[config.mk]
export PLATFORM = ihp-sg13g2
export DESIGN_NAME = kronos_fetch
export DESIGN_NICKNAME = d
export VERILOG_FILES = /design/src/rtl/kronos_fetch.sv
export SDC_FILE = /design/constraint.sdc
export NUM_CORES = 1
export LEC_CHECK = 0
export ABC_AREA = 0
export BUFFER_PORTS_ARGS = -buffer_cell sg13g2_buf_2
export CAP_MARGIN = 20
export CORE_MARGIN = 25
export CORE_UTILIZATION = 40
export CTS_BUF_LIST = sg13g2_buf_2
export CTS_CLUSTER_DIAMETER = 60
export DETAILED_ROUTE_END_ITERATION = 12
export SLEW_MARGIN = 5
export SYNTH_ARGS = -nofsm -noshare
export SYNTH_HDL_FRONTEND = slang
export SYNTH_SLANG_ARGS = --single-unit
[constraint.sdc]
create_clock -name clk -period 2.1 [get_ports clk]
set_clock_uncertainty 0.1 [all_clocks]
set_input_delay 0.42 -clock clk [delete_from_list [all_inputs] [get_ports clk]]
set_output_delay 0.42 -clock clk [all_outputs]
set_load 0.005 [all_outputs]
[src/rtl/kronos_fetch.sv]
// Kronos instruction fetch: PC sequencing, bus request handshake and decode-side FIFO.
// Define KRONOS_FETCH_SKID_EN for a 2-entry buffer; otherwise the buffer holds 1 entry.
module kronos_fetch #(
    parameter logic [31:0] BOOT_ADDR = 32'h0
) (
    input  logic        clk,
    input  logic        rstz,
    output logic [31:0] instr_addr,
    output logic        instr_req,
    input  logic [31:0] instr_data,
    input  logic        instr_ack,
    input  logic        branch,
    input  logic [31:0] branch_target,
    output logic [31:0] fetch_pc,
    output logic [31:0] fetch_ir,
    output logic        fetch_vld,
    input  logic        fetch_rdy
);

`ifdef KRONOS_FETCH_SKID_EN
    localparam int unsigned DEPTH = 2;
`else
    localparam int unsigned DEPTH = 1;
`endif
    localparam logic [1:0] FULL_CNT = 2'(DEPTH);

    typedef enum logic {FETCH, DRAIN} state_t;

    state_t      state, state_nxt;
    logic [31:0] pc, pc_nxt;
    logic [31:0] redirect, redirect_nxt;
    logic [31:0] q_pc     [DEPTH];
    logic [31:0] q_ir     [DEPTH];
    logic [31:0] q_pc_nxt [DEPTH];
    logic [31:0] q_ir_nxt [DEPTH];
    logic [1:0]  count, count_nxt, wr_idx;
    logic        pop, push, flush;

    assign instr_addr = {pc[31:2], 2'b00};
    assign fetch_vld  = (count != 2'd0);
    assign fetch_pc   = q_pc[0];
    assign fetch_ir   = q_ir[0];
    assign pop        = fetch_vld && fetch_rdy;

    always_comb begin
        state_nxt    = state;
        pc_nxt       = pc;
        redirect_nxt = redirect;
        instr_req    = 1'b0;
        push         = 1'b0;
        flush        = 1'b0;
        case (state)
            FETCH: begin
                instr_req = rstz && ((count != FULL_CNT) || pop);
                if (branch) begin
                    flush = 1'b1;
                    // An outstanding request cannot be withdrawn; wait it out in DRAIN.
                    if (instr_req && !instr_ack) begin
                        redirect_nxt = branch_target;
                        state_nxt    = DRAIN;
                    end else begin
                        pc_nxt = branch_target;
                    end
                end else if (instr_req && instr_ack) begin
                    push   = 1'b1;
                    pc_nxt = pc + 32'd4;
                end
            end
            DRAIN: begin
                instr_req = rstz;
                if (branch) redirect_nxt = branch_target;
                if (instr_ack) begin
                    pc_nxt    = branch ? branch_target : redirect;
                    state_nxt = FETCH;
                end
            end
            default: state_nxt = FETCH;
        endcase
    end

    // Shift-down FIFO: head always lives in entry 0.
    always_comb begin
        wr_idx = count - {1'b0, pop};
        for (int unsigned i = 0; i < DEPTH; i++) begin
            q_pc_nxt[i] = pop ? q_pc[(i + 1) % DEPTH] : q_pc[i];
            q_ir_nxt[i] = pop ? q_ir[(i + 1) % DEPTH] : q_ir[i];
            if (push && (2'(i) == wr_idx)) begin
                q_pc_nxt[i] = {pc[31:2], 2'b00};
                q_ir_nxt[i] = instr_data;
            end
        end
        count_nxt = flush ? 2'd0 : count + {1'b0, push} - {1'b0, pop};
    end

    always_ff @(posedge clk or negedge rstz) begin
        if (!rstz) begin
            state    <= FETCH;
            pc       <= BOOT_ADDR;
            redirect <= '0;
            count    <= '0;
            for (int unsigned i = 0; i < DEPTH; i++) begin
                q_pc[i] <= '0;
                q_ir[i] <= '0;
            end
        end else begin
            state    <= state_nxt;
            pc       <= pc_nxt;
            redirect <= redirect_nxt;
            count    <= count_nxt;
            for (int unsigned i = 0; i < DEPTH; i++) begin
                q_pc[i] <= q_pc_nxt[i];
                q_ir[i] <= q_ir_nxt[i];
            end
        end
    end

endmodule
[ihp-sg13g2_excerpts/config.mk]
# Excerpt of ihp-sg13g2/config.mk
# A value set with ?= is a default, which the design's own settings replace.
export DONT_USE_CELLS += \
sg13g2_lgcp_1 \
sg13g2_sighold \
sg13g2_slgcp_1 \
sg13g2_dfrbp_2
export IO_PLACER_V ?= Metal2
export IO_PLACER_H ?= Metal3
export MIN_ROUTING_LAYER    ?= Metal2
export MAX_ROUTING_LAYER    ?= Metal5
[ihp-sg13g2_excerpts/tech.lef]
# Excerpt of ihp-sg13g2/lef/sg13g2_tech.lef
LAYER Metal2
  TYPE ROUTING ;
  DIRECTION VERTICAL ;
  PITCH 0.48 ;
  WIDTH 0.20 ;
END Metal2
LAYER Metal3
  TYPE ROUTING ;
  DIRECTION HORIZONTAL ;
  PITCH 0.42 ;
  WIDTH 0.20 ;
END Metal3
LAYER Metal4
  TYPE ROUTING ;
  DIRECTION VERTICAL ;
  PITCH 0.48 ;
  WIDTH 0.20 ;
END Metal4
LAYER Metal5
  TYPE ROUTING ;
  DIRECTION HORIZONTAL ;
  PITCH 0.42 ;
  WIDTH 0.20 ;
END Metal5
# Excerpt of ihp-sg13g2/lef/sg13g2_stdcell.lef
SITE CoreSite
  CLASS CORE ;
  SIZE 0.48 BY 3.78 ;
END CoreSite
[ihp-sg13g2_excerpts/setRC.tcl]
# Excerpt of ihp-sg13g2/setRC.tcl
# Resistance in kohm and capacitance in pF, per um of wire. Final timing uses extracted values instead.
set_layer_rc -layer Metal2 -resistance 2.53519E-03 -capacitance 1.69121E-04
set_layer_rc -layer Metal3 -resistance 1.54329E-03 -capacitance 1.82832E-04
set_layer_rc -layer Metal4 -resistance 6.31424E-04 -capacitance 1.66454E-04
set_layer_rc -layer Metal5 -resistance 6.84051E-04 -capacitance 8.57431E-05
set_wire_rc -signal -resistance 2.07259E-03 -capacitance 1.73072E-04
set_wire_rc -clock -resistance 2.48603E-03 -capacitance 1.44812E-04
[ihp-sg13g2_excerpts/cells.lib]
/* An excerpt, not the whole library; the values are those that the flow read. Cells: for some kinds
   of gate, the type with the most instances after synthesis of the first run. It also covers part
   of the worst setup path after layout of the first run. Delay tables are given for some arcs of
   that path, cut to the rows and columns near its slews and loads. Everything else is left out. */
/* ihp-sg13g2/lib/sg13g2_stdcell_typ_1p20V_25C.lib */
library (sg13g2_stdcell_typ_1p20V_25C) {
  delay_model : table_lookup;
  capacitive_load_unit (1,pf);
  leakage_power_unit : "1pW";
  time_unit : "1ns";
  voltage_unit : "1V";
  nom_temperature : 25;
  nom_voltage : 1.2;
  operating_conditions (sg13g2_stdcell_typ_1p20V_25C) {
    process : 1;
    temperature : 25;
    voltage : 1.2;
  }
  lu_table_template (TIMING_DELAY_7x7ds1) {
    variable_1 : input_net_transition;
    variable_2 : total_output_net_capacitance;
  }
  cell (sg13g2_a21oi_1) {
    area : 9.072;
    cell_leakage_power : 114.477;
    pin (Y) {
      direction : "output";
      function : "!((A1*A2)+B1)";
      timing () {
        related_pin : "A2";
        timing_sense : negative_unate;
        timing_type : combinational;
        cell_fall (TIMING_DELAY_7x7ds1) {
          index_1 ("0.0186, 0.0966, 0.174");
          index_2 ("0.001, 0.0234");
          values ( \
            "0.0437264, 0.138243", \
            "0.0725252, 0.175583", \
            "0.0914559, 0.207923" \
          );
        }
      }
    }
    pin (A1) {
      direction : "input";
      capacitance : 0.00301392;
      rise_capacitance : 0.00298592;
      fall_capacitance : 0.00304192;
    }
    pin (A2) {
      direction : "input";
      capacitance : 0.00304949;
      rise_capacitance : 0.00309582;
      fall_capacitance : 0.00300316;
    }
    pin (B1) {
      direction : "input";
      capacitance : 0.00287829;
      rise_capacitance : 0.0029488;
      fall_capacitance : 0.00280779;
    }
  }
  cell (sg13g2_buf_1) {
    area : 7.2576;
    cell_leakage_power : 110.317;
    pin (X) {
      direction : "output";
      function : "A";
    }
    pin (A) {
      direction : "input";
      capacitance : 0.00226339;
      rise_capacitance : 0.00229273;
      fall_capacitance : 0.00223405;
    }
  }
  cell (sg13g2_buf_2) {
    area : 9.072;
    pin (X) {
      direction : "output";
      function : "A";
      timing () {
        related_pin : "A";
        timing_sense : positive_unate;
        timing_type : combinational;
        cell_fall (TIMING_DELAY_7x7ds1) {
          index_1 ("0.0186, 0.0966");
          index_2 ("0.001, 0.0468");
          values ( \
            "0.0610477, 0.122568", \
            "0.0973287, 0.160149" \
          );
        }
      }
    }
    pin (A) {
      direction : "input";
      capacitance : 0.00261926;
      rise_capacitance : 0.002663;
      fall_capacitance : 0.00257552;
    }
  }
  cell (sg13g2_dfrbpq_1) {
    area : 48.9888;
    cell_leakage_power : 510.516;
    pin (Q) {
      direction : "output";
      function : "IQ";
      timing () {
        related_pin : "CLK";
        timing_sense : non_unate;
        timing_type : rising_edge;
        cell_rise (TIMING_DELAY_7x7ds1) {
          index_1 ("0.0186, 0.0966");
          index_2 ("0.001, 0.0234");
          values ( \
            "0.156312, 0.221556", \
            "0.193883, 0.259702" \
          );
        }
      }
    }
    pin (CLK) {
      direction : "input";
      capacitance : 0.00276968;
      rise_capacitance : 0.00296935;
      fall_capacitance : 0.00253673;
    }
    pin (D) {
      direction : "input";
      capacitance : 0.00141962;
      rise_capacitance : 0.00140953;
      fall_capacitance : 0.00142972;
    }
    pin (RESET_B) {
      direction : "input";
      capacitance : 0.00508666;
      rise_capacitance : 0.00509659;
      fall_capacitance : 0.00507838;
    }
    ff (IQ,IQN) {
      clear : "RESET_B'";
      clocked_on : "CLK";
      next_state : "D";
    }
  }
  cell (sg13g2_mux2_1) {
    area : 18.144;
    cell_leakage_power : 246.339;
    pin (X) {
      direction : "output";
      function : "(!S*A0)+(S*A1)";
    }
    pin (A0) {
      direction : "input";
      capacitance : 0.00278055;
      rise_capacitance : 0.00282301;
      fall_capacitance : 0.00273808;
    }
    pin (A1) {
      direction : "input";
      capacitance : 0.00288461;
      rise_capacitance : 0.0029269;
      fall_capacitance : 0.00284232;
    }
    pin (S) {
      direction : "input";
      capacitance : 0.00505031;
      rise_capacitance : 0.00509659;
      fall_capacitance : 0.00500403;
    }
  }
  cell (sg13g2_nand2b_1) {
    area : 9.072;
    pin (Y) {
      direction : "output";
      function : "!(!A_N*B)";
      timing () {
        related_pin : "B";
        timing_sense : negative_unate;
        timing_type : combinational;
        cell_fall (TIMING_DELAY_7x7ds1) {
          index_1 ("0.0186, 0.0966");
          index_2 ("0.001, 0.0234, 0.039");
          values ( \
            "0.0378554, 0.132506, 0.196462", \
            "0.0611691, 0.167966, 0.232847" \
          );
        }
      }
    }
    pin (A_N) {
      direction : "input";
      capacitance : 0.00224218;
      rise_capacitance : 0.0022721;
      fall_capacitance : 0.00221226;
    }
    pin (B) {
      direction : "input";
      capacitance : 0.00302537;
      rise_capacitance : 0.00314371;
      fall_capacitance : 0.00290704;
    }
  }
  cell (sg13g2_nor2_1) {
    area : 7.2576;
    pin (Y) {
      direction : "output";
      function : "!(A+B)";
      timing () {
        related_pin : "B";
        timing_sense : negative_unate;
        timing_type : combinational;
        cell_rise (TIMING_DELAY_7x7ds1) {
          index_1 ("0.0966, 0.174");
          index_2 ("0.001, 0.0234, 0.039");
          values ( \
            "0.0583183, 0.203188, 0.293381", \
            "0.0706742, 0.236449, 0.327929" \
          );
        }
      }
    }
    pin (A) {
      direction : "input";
      capacitance : 0.00304068;
      rise_capacitance : 0.00301218;
      fall_capacitance : 0.00306918;
    }
    pin (B) {
      direction : "input";
      capacitance : 0.00291906;
      rise_capacitance : 0.00299277;
      fall_capacitance : 0.00284534;
    }
  }
  cell (sg13g2_o21ai_1) {
    area : 9.072;
    cell_leakage_power : 126.64;
    pin (Y) {
      direction : "output";
      function : "!((A1+A2)*B1)";
    }
    pin (A1) {
      direction : "input";
      capacitance : 0.00337155;
      rise_capacitance : 0.00346418;
      fall_capacitance : 0.00327892;
    }
    pin (A2) {
      direction : "input";
      capacitance : 0.0033406;
      rise_capacitance : 0.00352754;
      fall_capacitance : 0.00315366;
    }
    pin (B1) {
      direction : "input";
      capacitance : 0.00320963;
      rise_capacitance : 0.00329962;
      fall_capacitance : 0.00311964;
    }
  }
}
# Cells and area after synthesis of the first run, for the excerpt's cell types
[synth_cell_usage]
columns = ["cell", "n", "area_um2"]
rows = [
  ["dfrbpq_1", 125, 6123.6],
  ["mux2_1", 94, 1705.5],
  ["o21ai_1", 56, 508.0],
  ["a21oi_1", 26, 235.9],
  ["buf_1", 25, 181.4],
  ["nor2_1", 24, 174.2],
  ["buf_2", 14, 127.0],
  ["nand2b_1", 5, 45.4],
  ["types not in the excerpt (25)", 164, 1823.0],
  ["total", 533, 10924.0],
]

# Worst setup path after layout of the first run, arc by arc
# With extracted wires. A load is pins plus wire; the timer also models wire resistance, so a delay can differ from the table's value at that load.
[layout_launch]
kind = "flip-flop to output port"
launch_clock_arrival_ns = 0.4227
[layout_path_arcs]
columns = ["cell", "arc", "edge_in_out", "wire_delay_in_ns", "in_slew_ns", "load_cap_pF", "cell_delay_ns"]
rows = [
  ["dfrbpq_1", "CLK -> Q", "rise -> rise", 0.0000, 0.0483, 0.0174, 0.2184],
  ["nand2b_1", "B -> Y", "rise -> fall", 0.0002, 0.0785, 0.0256, 0.1687],
  ["nor2_1", "B -> Y", "fall -> rise", 0.0004, 0.1566, 0.0087, 0.1231],
  ["a21oi_1", "A2 -> Y", "rise -> fall", 0.0001, 0.1067, 0.0057, 0.0968],
  ["buf_2", "A -> X", "fall -> fall", 0.0001, 0.0702, 0.0095, 0.0966],
]
[layout_capture]
t_arrival_ns = 1.1273
t_required_ns = 1.5800
setup_slack_ns = 0.4527

==> key figures, run 1 <==
Run status
  • Run status: finished, violations left
  • Failing checks: max-fanout violations

Cells and area
  • Filler cells: 1555
  • Antenna cells: 0
  • Layout cell share with drive strength beyond 1: between 20% and 30%
  • Post-route core utilization: 48.25%
  • Area Overhead vs Synth: 18.19%
  • Fin nets: between 800 and 900

Placement
  • DP Worst Slack: around 260 ps
  • Post-DP HPWL: about 20000 µm
  • RePlAce Congestion: 0.5766
  • Port buffer count: 160

Floorplanning
  • Die area: 0.04634 mm²
  • IO Pins: between 150 and 200
  • Die Ht: 215.3 µm
  • Initial Utilization: between 40% and 50%
  • Die Wd: 215.3 µm
  • Tap Cells: 0
  • Core ar.: about 0.027 mm²
  • Row cnt: between 40 and 50

STA
  • RSZ-0062 raised after global routing: no
  • Final worst setup slack: 452.7 ps
  • Pins over their slew limit: 0
  • Max-fanout violation count: 1
  • Final setup TNS: 0 ps
  • Worst-margin pin slew: between 300 and 400 ps
  • Maximum clock frequency: 607.0 MHz
  • Hold Vio Cnt, Final: 0
  • Final setup fails: 0
  • Fin crit period: ~1600 ps
  • Final period utilization: 78.44%
  • Rel. slew slack: a little under 90%

Clock network
  • CTS tree: built
  • Clk root buf: buf_2
  • Sink Count: between 100 and 150
  • Num CTS Buffers: 49
  • Worst skew pair latency: 440 ps
  • Worst-path clk slew: 60 ps
  • CTS H-tree depth: 5
  • Clock buffer depth: 3
  • Post-CTS Setup Bufs: 0

Flow run
  • MaxCap Viol Count: 0

Setup path
  • CP Launch Type: flip-flop
  • Worst EP arrival: roughly 1100 ps
  • Crit end category: output port
  • Crit path kind: flip-flop to output port
  • Critical path peak fanout: 6
  • CP required: 1580 ps

Min path
  • Hold Crit Class: input pin to flip-flop

Synth
  • Synthesis warning total: 1
  • Synth top area share: between 50% and 60%
  • Post-synthesis average cell area: slightly above 20 µm²
  • Synth area leaders: dfrbpq_1, mux2_1, o21ai_1
  • Yosys reg bits: about 130
  • Synth cell types: 33
  • Cell type with the highest aggregate area in the netlist: dfrbpq_1
  • Cell Area, Synth: 0.01092 mm²
  • Register area share after synthesis: 56.06%
  • Syn Inst Count: 533

Pwr
  • IR drop worst, VDD: between 3 and 4 mV
  • Pwr Density: 506.5 mW/mm²
  • Leak pwr: between 0.9 and 1 µW

Drt
  • WL/cell: 33.40 µm
  • Vias: 5020
  • DRT Pass-1 Iters: 4
  • Post-detailed-route count of antenna-violating nets: 0
  • Remaining routing DRC violations: 0
  • Initial DRC Count: between 200 and 250
  • DR vias/cell: between 6 and 7
  • DRT Wirelength: ~26000 µm

Global routing
  • Total GRT Usage: around 7.3%
  • First-pass GRT wire length: between 30000 and 40000 µm
  • Initial antenna violation count: 0
  • Total global routing overflow: 0
  • Vias in the first global route: 5255
  • Largest net degree at the start of global routing: 17
-- worst max-delay path: stages (launching register included) --
cell and delay (ps):
dfrbpq_1 220, nand2b_1 170, nor2_1 120, a21oi_1 100
buf_2 100
-- synth_stat cells (all sizes together) --
master	n
nor2	24
or4	1
inv	16
nor2b	3
o21ai	56
nor4	10
a221oi	23
dfrbpq	125
or3	2
nand4	11
nand2	15
nor3	16
and4	5
nand2b	5
a21o	7
nand3b	2
tielo	1
a22oi	12
buf	50
or2	5
nand3	6
and3	4
mux2	94
and2	14
a21oi	26
-- report_power, final --
part           switching (µW)  total [µW]  internal, µW
Combinational             514        1170           653
Clock                     609        1070           461
Sequential                290        4300          4010
-- logic make-up (layout without fill, tap and decap cells) --
group	count (synthesis)	count (layout)	share of synthesized area (%)
AND/OR/NAND/NOR	123	123	10.61
flip-flops	125	125	56.06
buffers and inverters	66	306	5.780
other	1	4	0.06644
AO/OA/AOI/OAI	124	124	11.87
multiplexers	94	94	15.61
-- layout make-up --
| class | count | area [µm²] | area share (%) |
|---|---|---|---|
| Sequential cell | 125 | 6124 | 47.43 |
| Multi-Input combinational cell | 341 | 4162 | 32.24 |
| Tie cell | 4 | 29.03 | 0.2248 |
| Clock buffer | 49 | 444.5 | 3.443 |
| Inverter | 16 | 87.09 | 0.6745 |
| Clock inverter | 3 | 16.33 | 0.1265 |
| Timing Repair Buffer | 238 | 2048 | 15.87 |
-- cell usage in the layout, fill, tap and decap left out, drive strengths merged, types with 3 or more instances in the layout --
cell type and n:
nor2 24, buf 286, nand2 15, nor2b 3, nand4 11, mux2 94, tielo 4, nor3 16
a221oi 23, nor4 10, inv 19, a22oi 12, and2 14, or2 5, and4 5, and3 4
dfrbpq 125, nand2b 5, a21o 7, nand3 6, o21ai 56, a21oi 26
-- state kept, by name, summed over array words and instances, names as in the netlist --
signal    flops
count         2
fetch_ir     32
fetch_pc     30
pc           30
redirect     30
state         1
-- through the flow --
stage	cells	power, µW	instance area, µm²	hold WS, ps
floorplan	536	4876	10950	198.1
global placement	723	5490	12430	208.1
detailed placement	723	5531	12430	208.7
CTS	775	6590	12890	26.39
global route	776	6861	12910	6.872
finish	776	6540	12910	80.48
-- path summary, 6_finish.rpt --
check	from	to	slack, ps	cells past startpoint
max in group asynchronous	rstz	redirect[29]	810	5
hold / removal	instr_data[2]	fetch_ir[2]	80	2
setup / recovery	count[0]	instr_req	450	4
min in group asynchronous	rstz	count[1]	140	1
hold reg to reg	fetch_ir[11]	fetch_ir[11]	220	1
setup reg to reg	pc[9]	pc[20]	490	6
-- layer usage --
metal,routed length (µm),share of wire (%),GRT usage (%)
Metal2,12080,47,16.21
Metal3,13100,51,13.10
Metal4,733,2.8,0.1528
Metal5,0,0,0
-- repair_timing --
item	4_1_cts	5_1_grt
endpoints found under the hold margin	0	1
resized for setup	0	0
hold buffers	0	1
endpoints found under the setup margin	0	0
No activity file was read; power rests on OpenSTA's default activity.
==> run 2: changes to the inputs <==
--- a/config.mk
+++ b/config.mk
@@ -13,6 +13,7 @@
 export CTS_BUF_LIST = sg13g2_buf_2
 export CTS_CLUSTER_DIAMETER = 60
 export DETAILED_ROUTE_END_ITERATION = 12
+export PLACE_DENSITY = 0.66
 export SLEW_MARGIN = 5
 export SYNTH_ARGS = -nofsm -noshare
 export SYNTH_HDL_FRONTEND = slang
==> constraint.sdc (replaced) <==
create_clock -name clk -period 1.4 [get_ports clk]
set_clock_uncertainty 0.1 [all_clocks]
set_input_delay 0.28 -clock clk [delete_from_list [all_inputs] [get_ports clk]]
set_output_delay 0.28 -clock clk [all_outputs]
set_load 0.005 [all_outputs]
==> run 2 against run 1 <==
Compared with the run above: the run still ends with max-fanout violations unresolved; sequential share of layout area down 5.3 points; sequential power up 48%; register-to-register slack worse by 460 ps; global-route usage up 0.58 points; critical path depth unchanged; routed wire length up 7.8%; power up 54%; combinational power up 79%; die area unchanged; first-iteration DRC count up 25%; count of clock-buffer cells in the layout unchanged; critical path type unchanged; largest power group unchanged.
==> key figures, run 2 (synthesis gave the netlist of run 1 again) <==
Run status
  • Run status: finished, violations left
  • Failing checks: max-fanout violations

Setup path
  • Crit path kind: flip-flop to output port
  • CP bufs+invs: 1
  • Worst reg2reg path depth: 9
  • CP peak stage delay: 200 ps
  • Critical path launch point: count[0]
  • R2R Setup Slk: ~34 ps
  • Worst EP arrival: 990 ps
  • Critical path peak fanout: 2
  • CP required: 1020 ps
  • FF-to-FF End: redirect[5]
  • Worst R2R Start: count[0]
  • Critical Path Stages: 4
  • Largest delay contributor family on the critical path: flip-flops
  • Worst setup path end: instr_req
  • CP cell instances: nand2b_1 -> nor2_2 -> a21oi_2 -> buf_2
  • Crit end category: output port
  • CP Launch Type: flip-flop
  • Crit-path slowest cell: dfrbpq_2

Global routing
  • Initial antenna violation count: 0
  • Vias in the first global route: between 5000 and 6000
  • Largest net degree at the start of global routing: 17
  • Total GRT Usage: roughly 7.9%
  • First-pass GRT wire length: 41160 µm
  • Total global routing overflow: 0

Floorplanning
  • Row cnt: 43
  • Die Ht: approximately 220 µm
  • Initial Utilization: 40.82%
  • Die area: roughly 0.046 mm²
  • IO Pins: around 170
  • Die Wd: roughly 220 µm
  • Tap Cells: 0
  • Core ar.: 0.02676 mm²

Min path
  • Hold Crit Start: fetch_rdy
  • Hold Crit Class: input pin to flip-flop

STA
  • RSZ-0062 raised after global routing: yes
  • Max-fanout violation count: 1
  • Final setup fails: 0
  • Maximum clock frequency: roughly 730 MHz
  • Hold Vio Cnt, Final: 0
  • Final period utilization: 97.60%
  • Final setup TNS: 0 ps
  • Hold WS: about 75 ps
  • Worst-margin pin slew: 241.6 ps
  • Pins over their slew limit: 0
  • Rel. slew slack: 90.37%
  • Final worst setup slack: around 34 ps
  • Fin crit period: between 1000 and 1500 ps

Clock network
  • Clock buffer depth: 3
  • CTS H-tree depth: 5
  • Clk root buf: buf_2
  • Worst-path clk slew: ~60 ps
  • Sink Count: roughly 130
  • CTS tree: built
  • Num CTS Buffers: 49
  • Worst skew pair latency: around 450 ps

Drt
  • DRT Pass-1 Iters: 4
  • WL/cell: ~32 µm
  • Initial DRC Count: approximately 290
  • DRT Wirelength: around 28000 µm
  • DR vias/cell: approximately 6.2
  • Vias: approximately 5500
  • Post-detailed-route count of antenna-violating nets: 0
  • Remaining routing DRC violations: 0

Cells and area
  • Area Overhead vs Synth: 33.27%
  • Layout cell share with drive strength beyond 1: 30.23%
  • Post-route core utilization: between 50 and 60%
  • Design area: about 0.015 mm²
  • Fin nets: approximately 950
  • Antenna cells: 0
  • Filler cells: 1423
  • Sequential cell area: 0.006127 mm²
  • Largest register FFs: 32
  • Multi-input gate area: ~0.0042 mm²
  • Most frequent cells in the layout: buf_2, dfrbpq_1, mux2_1
  • Most common cell after layout, fill and taps aside: buf_2

Pwr
  • Combinational power share: a little over a fifth
  • Seq pwr share: between 60 and 70%
  • Cell internal pwr: 7883 µW
  • Switch share: 21.90%
  • Sw power: roughly 2200 µW
  • Leak pwr: a little under 0.9 µW
  • IR drop worst, VDD: around 6.4 mV
  • Clock power frac: between 15 and 20%
  • Pwr Density: 693.4 mW/mm²

Placement
  • Post-DP HPWL: between 20000 and 25000 µm
  • RePlAce Congestion: between 0.5 and 0.6
  • Dpl cell area: approximately 0.013 mm²
  • Port buffer count: 160
  • DP Worst Slack: -120.0 ps

Flow run
  • MaxCap Viol Count: 0
[run 2: cell types whose count changed in the layout (fill, tap and decap cells not counted), moves of 2 or more]
cell	before	now
dfrbpq_2	0	2
buf_1	68	75
buf_4	1	11
buf_8	0	12
dlygate4sd3_1	1	63
dfrbpq_1	125	123
buf_2	217	230
[run 2: what timing repair did]
item,4_1_cts,5_1_grt
endpoints found under the hold margin,83,0
endpoints found under the setup margin,1,72
pin swaps,0,3
hold buffers,63,0
setup buffers,2,1
gates resized for setup,5,16
[run 2: worst min-delay path, cell delays in order]
cell and delay [ps]:
buf_2 60, buf_1 70, nor2b_1 100, a221oi_1 70
[run 2: layer usage]
layer	up-vias	wire (µm)	track usage, %
Metal1	2719	-	-
Metal2	2637	14030	18.88
Metal3	102	13270	13.11
Metal4	0	638	0.1050
Metal5	-	0	0
[run 2: final cells by class]
cell class	instances	area share (%)
timing repair buffer	342	25.12
sequential	125	42.09
clock buffer	49	3.053
inverter	16	0.6107
clock inverter	3	0.1122
multi-input combinational	341	28.81
tie	4	0.1994
[run 2: power by group through the flow]
stage	clock, µW	combinational [µW]	sequential (µW)
after floorplan	0	912	6400
after global placement	0	1940	6390
after detailed placement	0	1970	6420
after CTS	1630	2100	6370
after global routing	1810	2310	6450
final	1620	2100	6370
[run 2: worst min-delay path by stage]
stage / end / cells after the start / slack (ps)
CTS: count[1] / 4 / 50
global placement: fetch_pc[12] / 1 / 210
finish: count[1] / 4 / 80
global route: redirect[4] / 2 / 30
floorplan: redirect[25] / 1 / 200
detailed placement: fetch_pc[29] / 1 / 210
[run 2: stage by stage]
stage                     instances  power (µW)
final                           880       10100
after CTS                       879       10090
after global placement          764        8335
after global routing            880       10570
after floorplan                 536        7313
after detailed placement        764        8394
==> run 3: changes to the inputs <==
--- a/config.mk
+++ b/config.mk
@@ -8,12 +8,13 @@
 export ABC_AREA = 0
 export BUFFER_PORTS_ARGS = -buffer_cell sg13g2_buf_2
 export CAP_MARGIN = 20
+export CORE_ASPECT_RATIO = 1.1
 export CORE_MARGIN = 25
-export CORE_UTILIZATION = 40
+export CORE_UTILIZATION = 43
 export CTS_BUF_LIST = sg13g2_buf_2
 export CTS_CLUSTER_DIAMETER = 60
 export DETAILED_ROUTE_END_ITERATION = 12
-export PLACE_DENSITY = 0.66
+export PLACE_DENSITY = 0.7
 export SLEW_MARGIN = 5
 export SYNTH_ARGS = -nofsm -noshare
 export SYNTH_HDL_FRONTEND = slang
==> run 3 against run 2 <==
Compared with the run above: the run still ends with max-fanout violations unresolved; hold slack better by 6.9 ps; via count is 1.5% higher; maximum frequency is 2.2% lower; die area is 5.3% lower; power is 0.61% higher; cell area is 2.0% higher; first-iteration DRC count is 9.1% lower; critical endpoint is now pc[10]; highest routed layer unchanged.
==> key figures, run 3 (synthesis gave the netlist of run 1 again) <==
Setup path
  • R2R Setup Slk: between 2 and 2.5 ps
  • Most common cell on crit path: o21ai_1
  • Worst R2R Start: state
  • Crit end category: flip-flop
  • Worst EP arrival: 1600 ps
  • CP required: approximately 1600 ps
  • Critical path peak fanout: 7
  • CP peak stage delay: ~240 ps
  • CP cell instances: buf_2 -> or2_1 -> o21ai_1 -> mux2_2 -> buf_8 -> buf_4 -> o21ai_1 -> nand2b_1
  • CP bufs+invs: 3
  • Crit-path slowest cell: mux2_2
  • Critical path launch point: state
  • Largest delay contributor family on the critical path: buffers and inverters
  • CP Launch Type: flip-flop
  • Crit path kind: flip-flop to flip-flop

Cells and area
  • Largest register FFs: 32
  • Antenna cells: 0
  • Most frequent cells in the layout: buf_2, dfrbpq_1, mux2_1
  • Most common cell after layout, fill and taps aside: buf_2
  • Fin nets: between 900 and 1000
  • Area Overhead vs Synth: 35.97%
  • Design area: around 0.015 mm²
  • Layout cell share with drive strength beyond 1: between 30% and 40%
  • Non-filler cells, final: about 900

Placement
  • Dpl cell area: 0.01313 mm²
  • DP Worst Slack: -133.1 ps
  • Port buffer count: 160
  • Placed Instances: between 700 and 800
  • RePlAce Congestion: 0.5688
  • Post-DP HPWL: 20970 µm

Pwr
  • IR drop worst, VDD: about 7.5 mV
  • Leak pwr: roughly 0.73 µW
  • Clock power frac: 15.6%
  • Pwr Density: ~700 mW/mm²
  • Switch share: 21.82%
  • Power Total: between 10000 and 15000 µW
  • Combinational power share: 21.5%
  • Cell internal pwr: 7939 µW
  • Seq pwr share: a little over three fifths
  • Sw power: between 2000 and 2500 µW

STA
  • Final worst setup slack: about 2.4 ps
  • Hold Vio Cnt, Final: 0
  • Rel. slew slack: approximately nine tenths
  • Pins over their slew limit: 0
  • Max-fanout violation count: 1
  • Fin crit period: between 1000 and 1500 ps
  • Worst-margin pin slew: 257.3 ps
  • Maximum clock frequency: 715.5 MHz
  • Final setup TNS: 0 ps
  • Final period utilization: between 90% and 100%
  • Final setup fails: 0
  • RSZ-0062 raised after global routing: yes

Drt
  • Vias: between 5000 and 6000
  • Post-detailed-route count of antenna-violating nets: 0
  • DRT Wirelength: about 28000 µm
  • Remaining routing DRC violations: 0
  • DR vias/cell: between 6 and 7
  • Initial DRC Count: 260
  • DRT Pass-1 Iters: 4
  • Metal4 routed WL: between 1000 and 1500 µm
  • Metal3 Routed Length: between 10000 and 15000 µm
  • WL/cell: between 30 and 40 µm
  • Metal2 Wirelength: roughly 13000 µm

Floorplanning
  • Die Wd: a little over 200 µm
  • Tap Cells: 0
  • Die Ht: 217.2 µm
  • IO Pins: approximately 170
  • Core ar.: approximately 0.025 mm²
  • Die area: around 0.044 mm²
  • Initial Utilization: ~44%
  • Row cnt: 43

Clock network
  • Worst-path clk slew: 50 ps
  • Sink Count: between 100 and 150
  • CTS tree: built
  • Worst skew pair latency: ~450 ps
  • Clock buffer depth: 3
  • CTS H-tree depth: 5
  • Num CTS Buffers: 49
  • Clk root buf: buf_2

Run status
  • Run status: finished, violations left
  • Failing checks: max-fanout violations

Global routing
  • First-pass GRT wire length: 41210 µm
  • Total GRT Usage: 8.142%
  • Total global routing overflow: 0
  • Initial antenna violation count: 0
  • Largest net degree at the start of global routing: 17
  • Vias in the first global route: ~5700

Min path
  • Hold Crit Class: input pin to asynchronous set/reset pin

Flow run
  • MaxCap Viol Count: 0
## run 3: changes by cell type in the layout (fill, tap and decap cells not counted), moves of 2 or more
cell / previous run / this run
dfrbpq_2: 2 / 6
mux2_2: 0 / 2
dfrbpq_1: 123 / 119
buf_1: 75 / 84
buf_16: 0 / 4
mux2_1: 94 / 92
buf_4: 11 / 13
## run 3: area by class of cell
| class | count | area (µm²) |
|---|---|---|
| tie | 4 | 29.03 |
| fill | 1218 | 9722 |
| multi-input combinational | 341 | 4217 |
| sequential | 125 | 6134 |
| inverter | 16 | 88.91 |
| clock buffer | 49 | 444.5 |
| clock inverter | 3 | 16.33 |
| timing repair buffer | 356 | 3925 |
## run 3: repair_timing
item | 4_1_cts | 5_1_grt
setup buffers | 4 | 5
endpoints found under the hold margin | 77 | 0
pin swaps | 1 | 20
hold buffers | 63 | 0
endpoints found under the setup margin | 1 | 79
resized for setup | 8 | 29
## run 3: path summary, 6_finish.rpt
kind	to	depth (start not counted)
max in group asynchronous	redirect[11]	5
worst min-delay path	state	2
worst max register to register	pc[10]	8
min in group clk	count[1]	4
worst max-delay path	pc[10]	8
worst min register to register	fetch_pc[30]	1
## run 3: power groups by stage
stage | clock (µW) | sequential, µW | combinational (µW)
after floorplan | 0 | 6400 | 912
after global placement | 0 | 6390 | 1970
after detailed placement | 0 | 6430 | 2020
after CTS | 1600 | 6380 | 2150
after global routing | 1800 | 6450 | 2380
final | 1590 | 6380 | 2190
## run 3: per-stage QoR
step,hold WS (ps),utilization [%]
floorplan,198.1,-
CTS,59.16,59.73
global route,15.18,60.44
finish,82.26,60.44
detailed placement,209.0,53.42
global placement,207.7,53.42
## run 3: per-layer routing
layer	share of wire [%]	GRT usage (%)	vias up
Metal2	48	19.06	2591
Metal4	4.7	0.3362	0
Metal3	48	13.74	196
Metal1	-	-	2752
Metal5	0	0	-
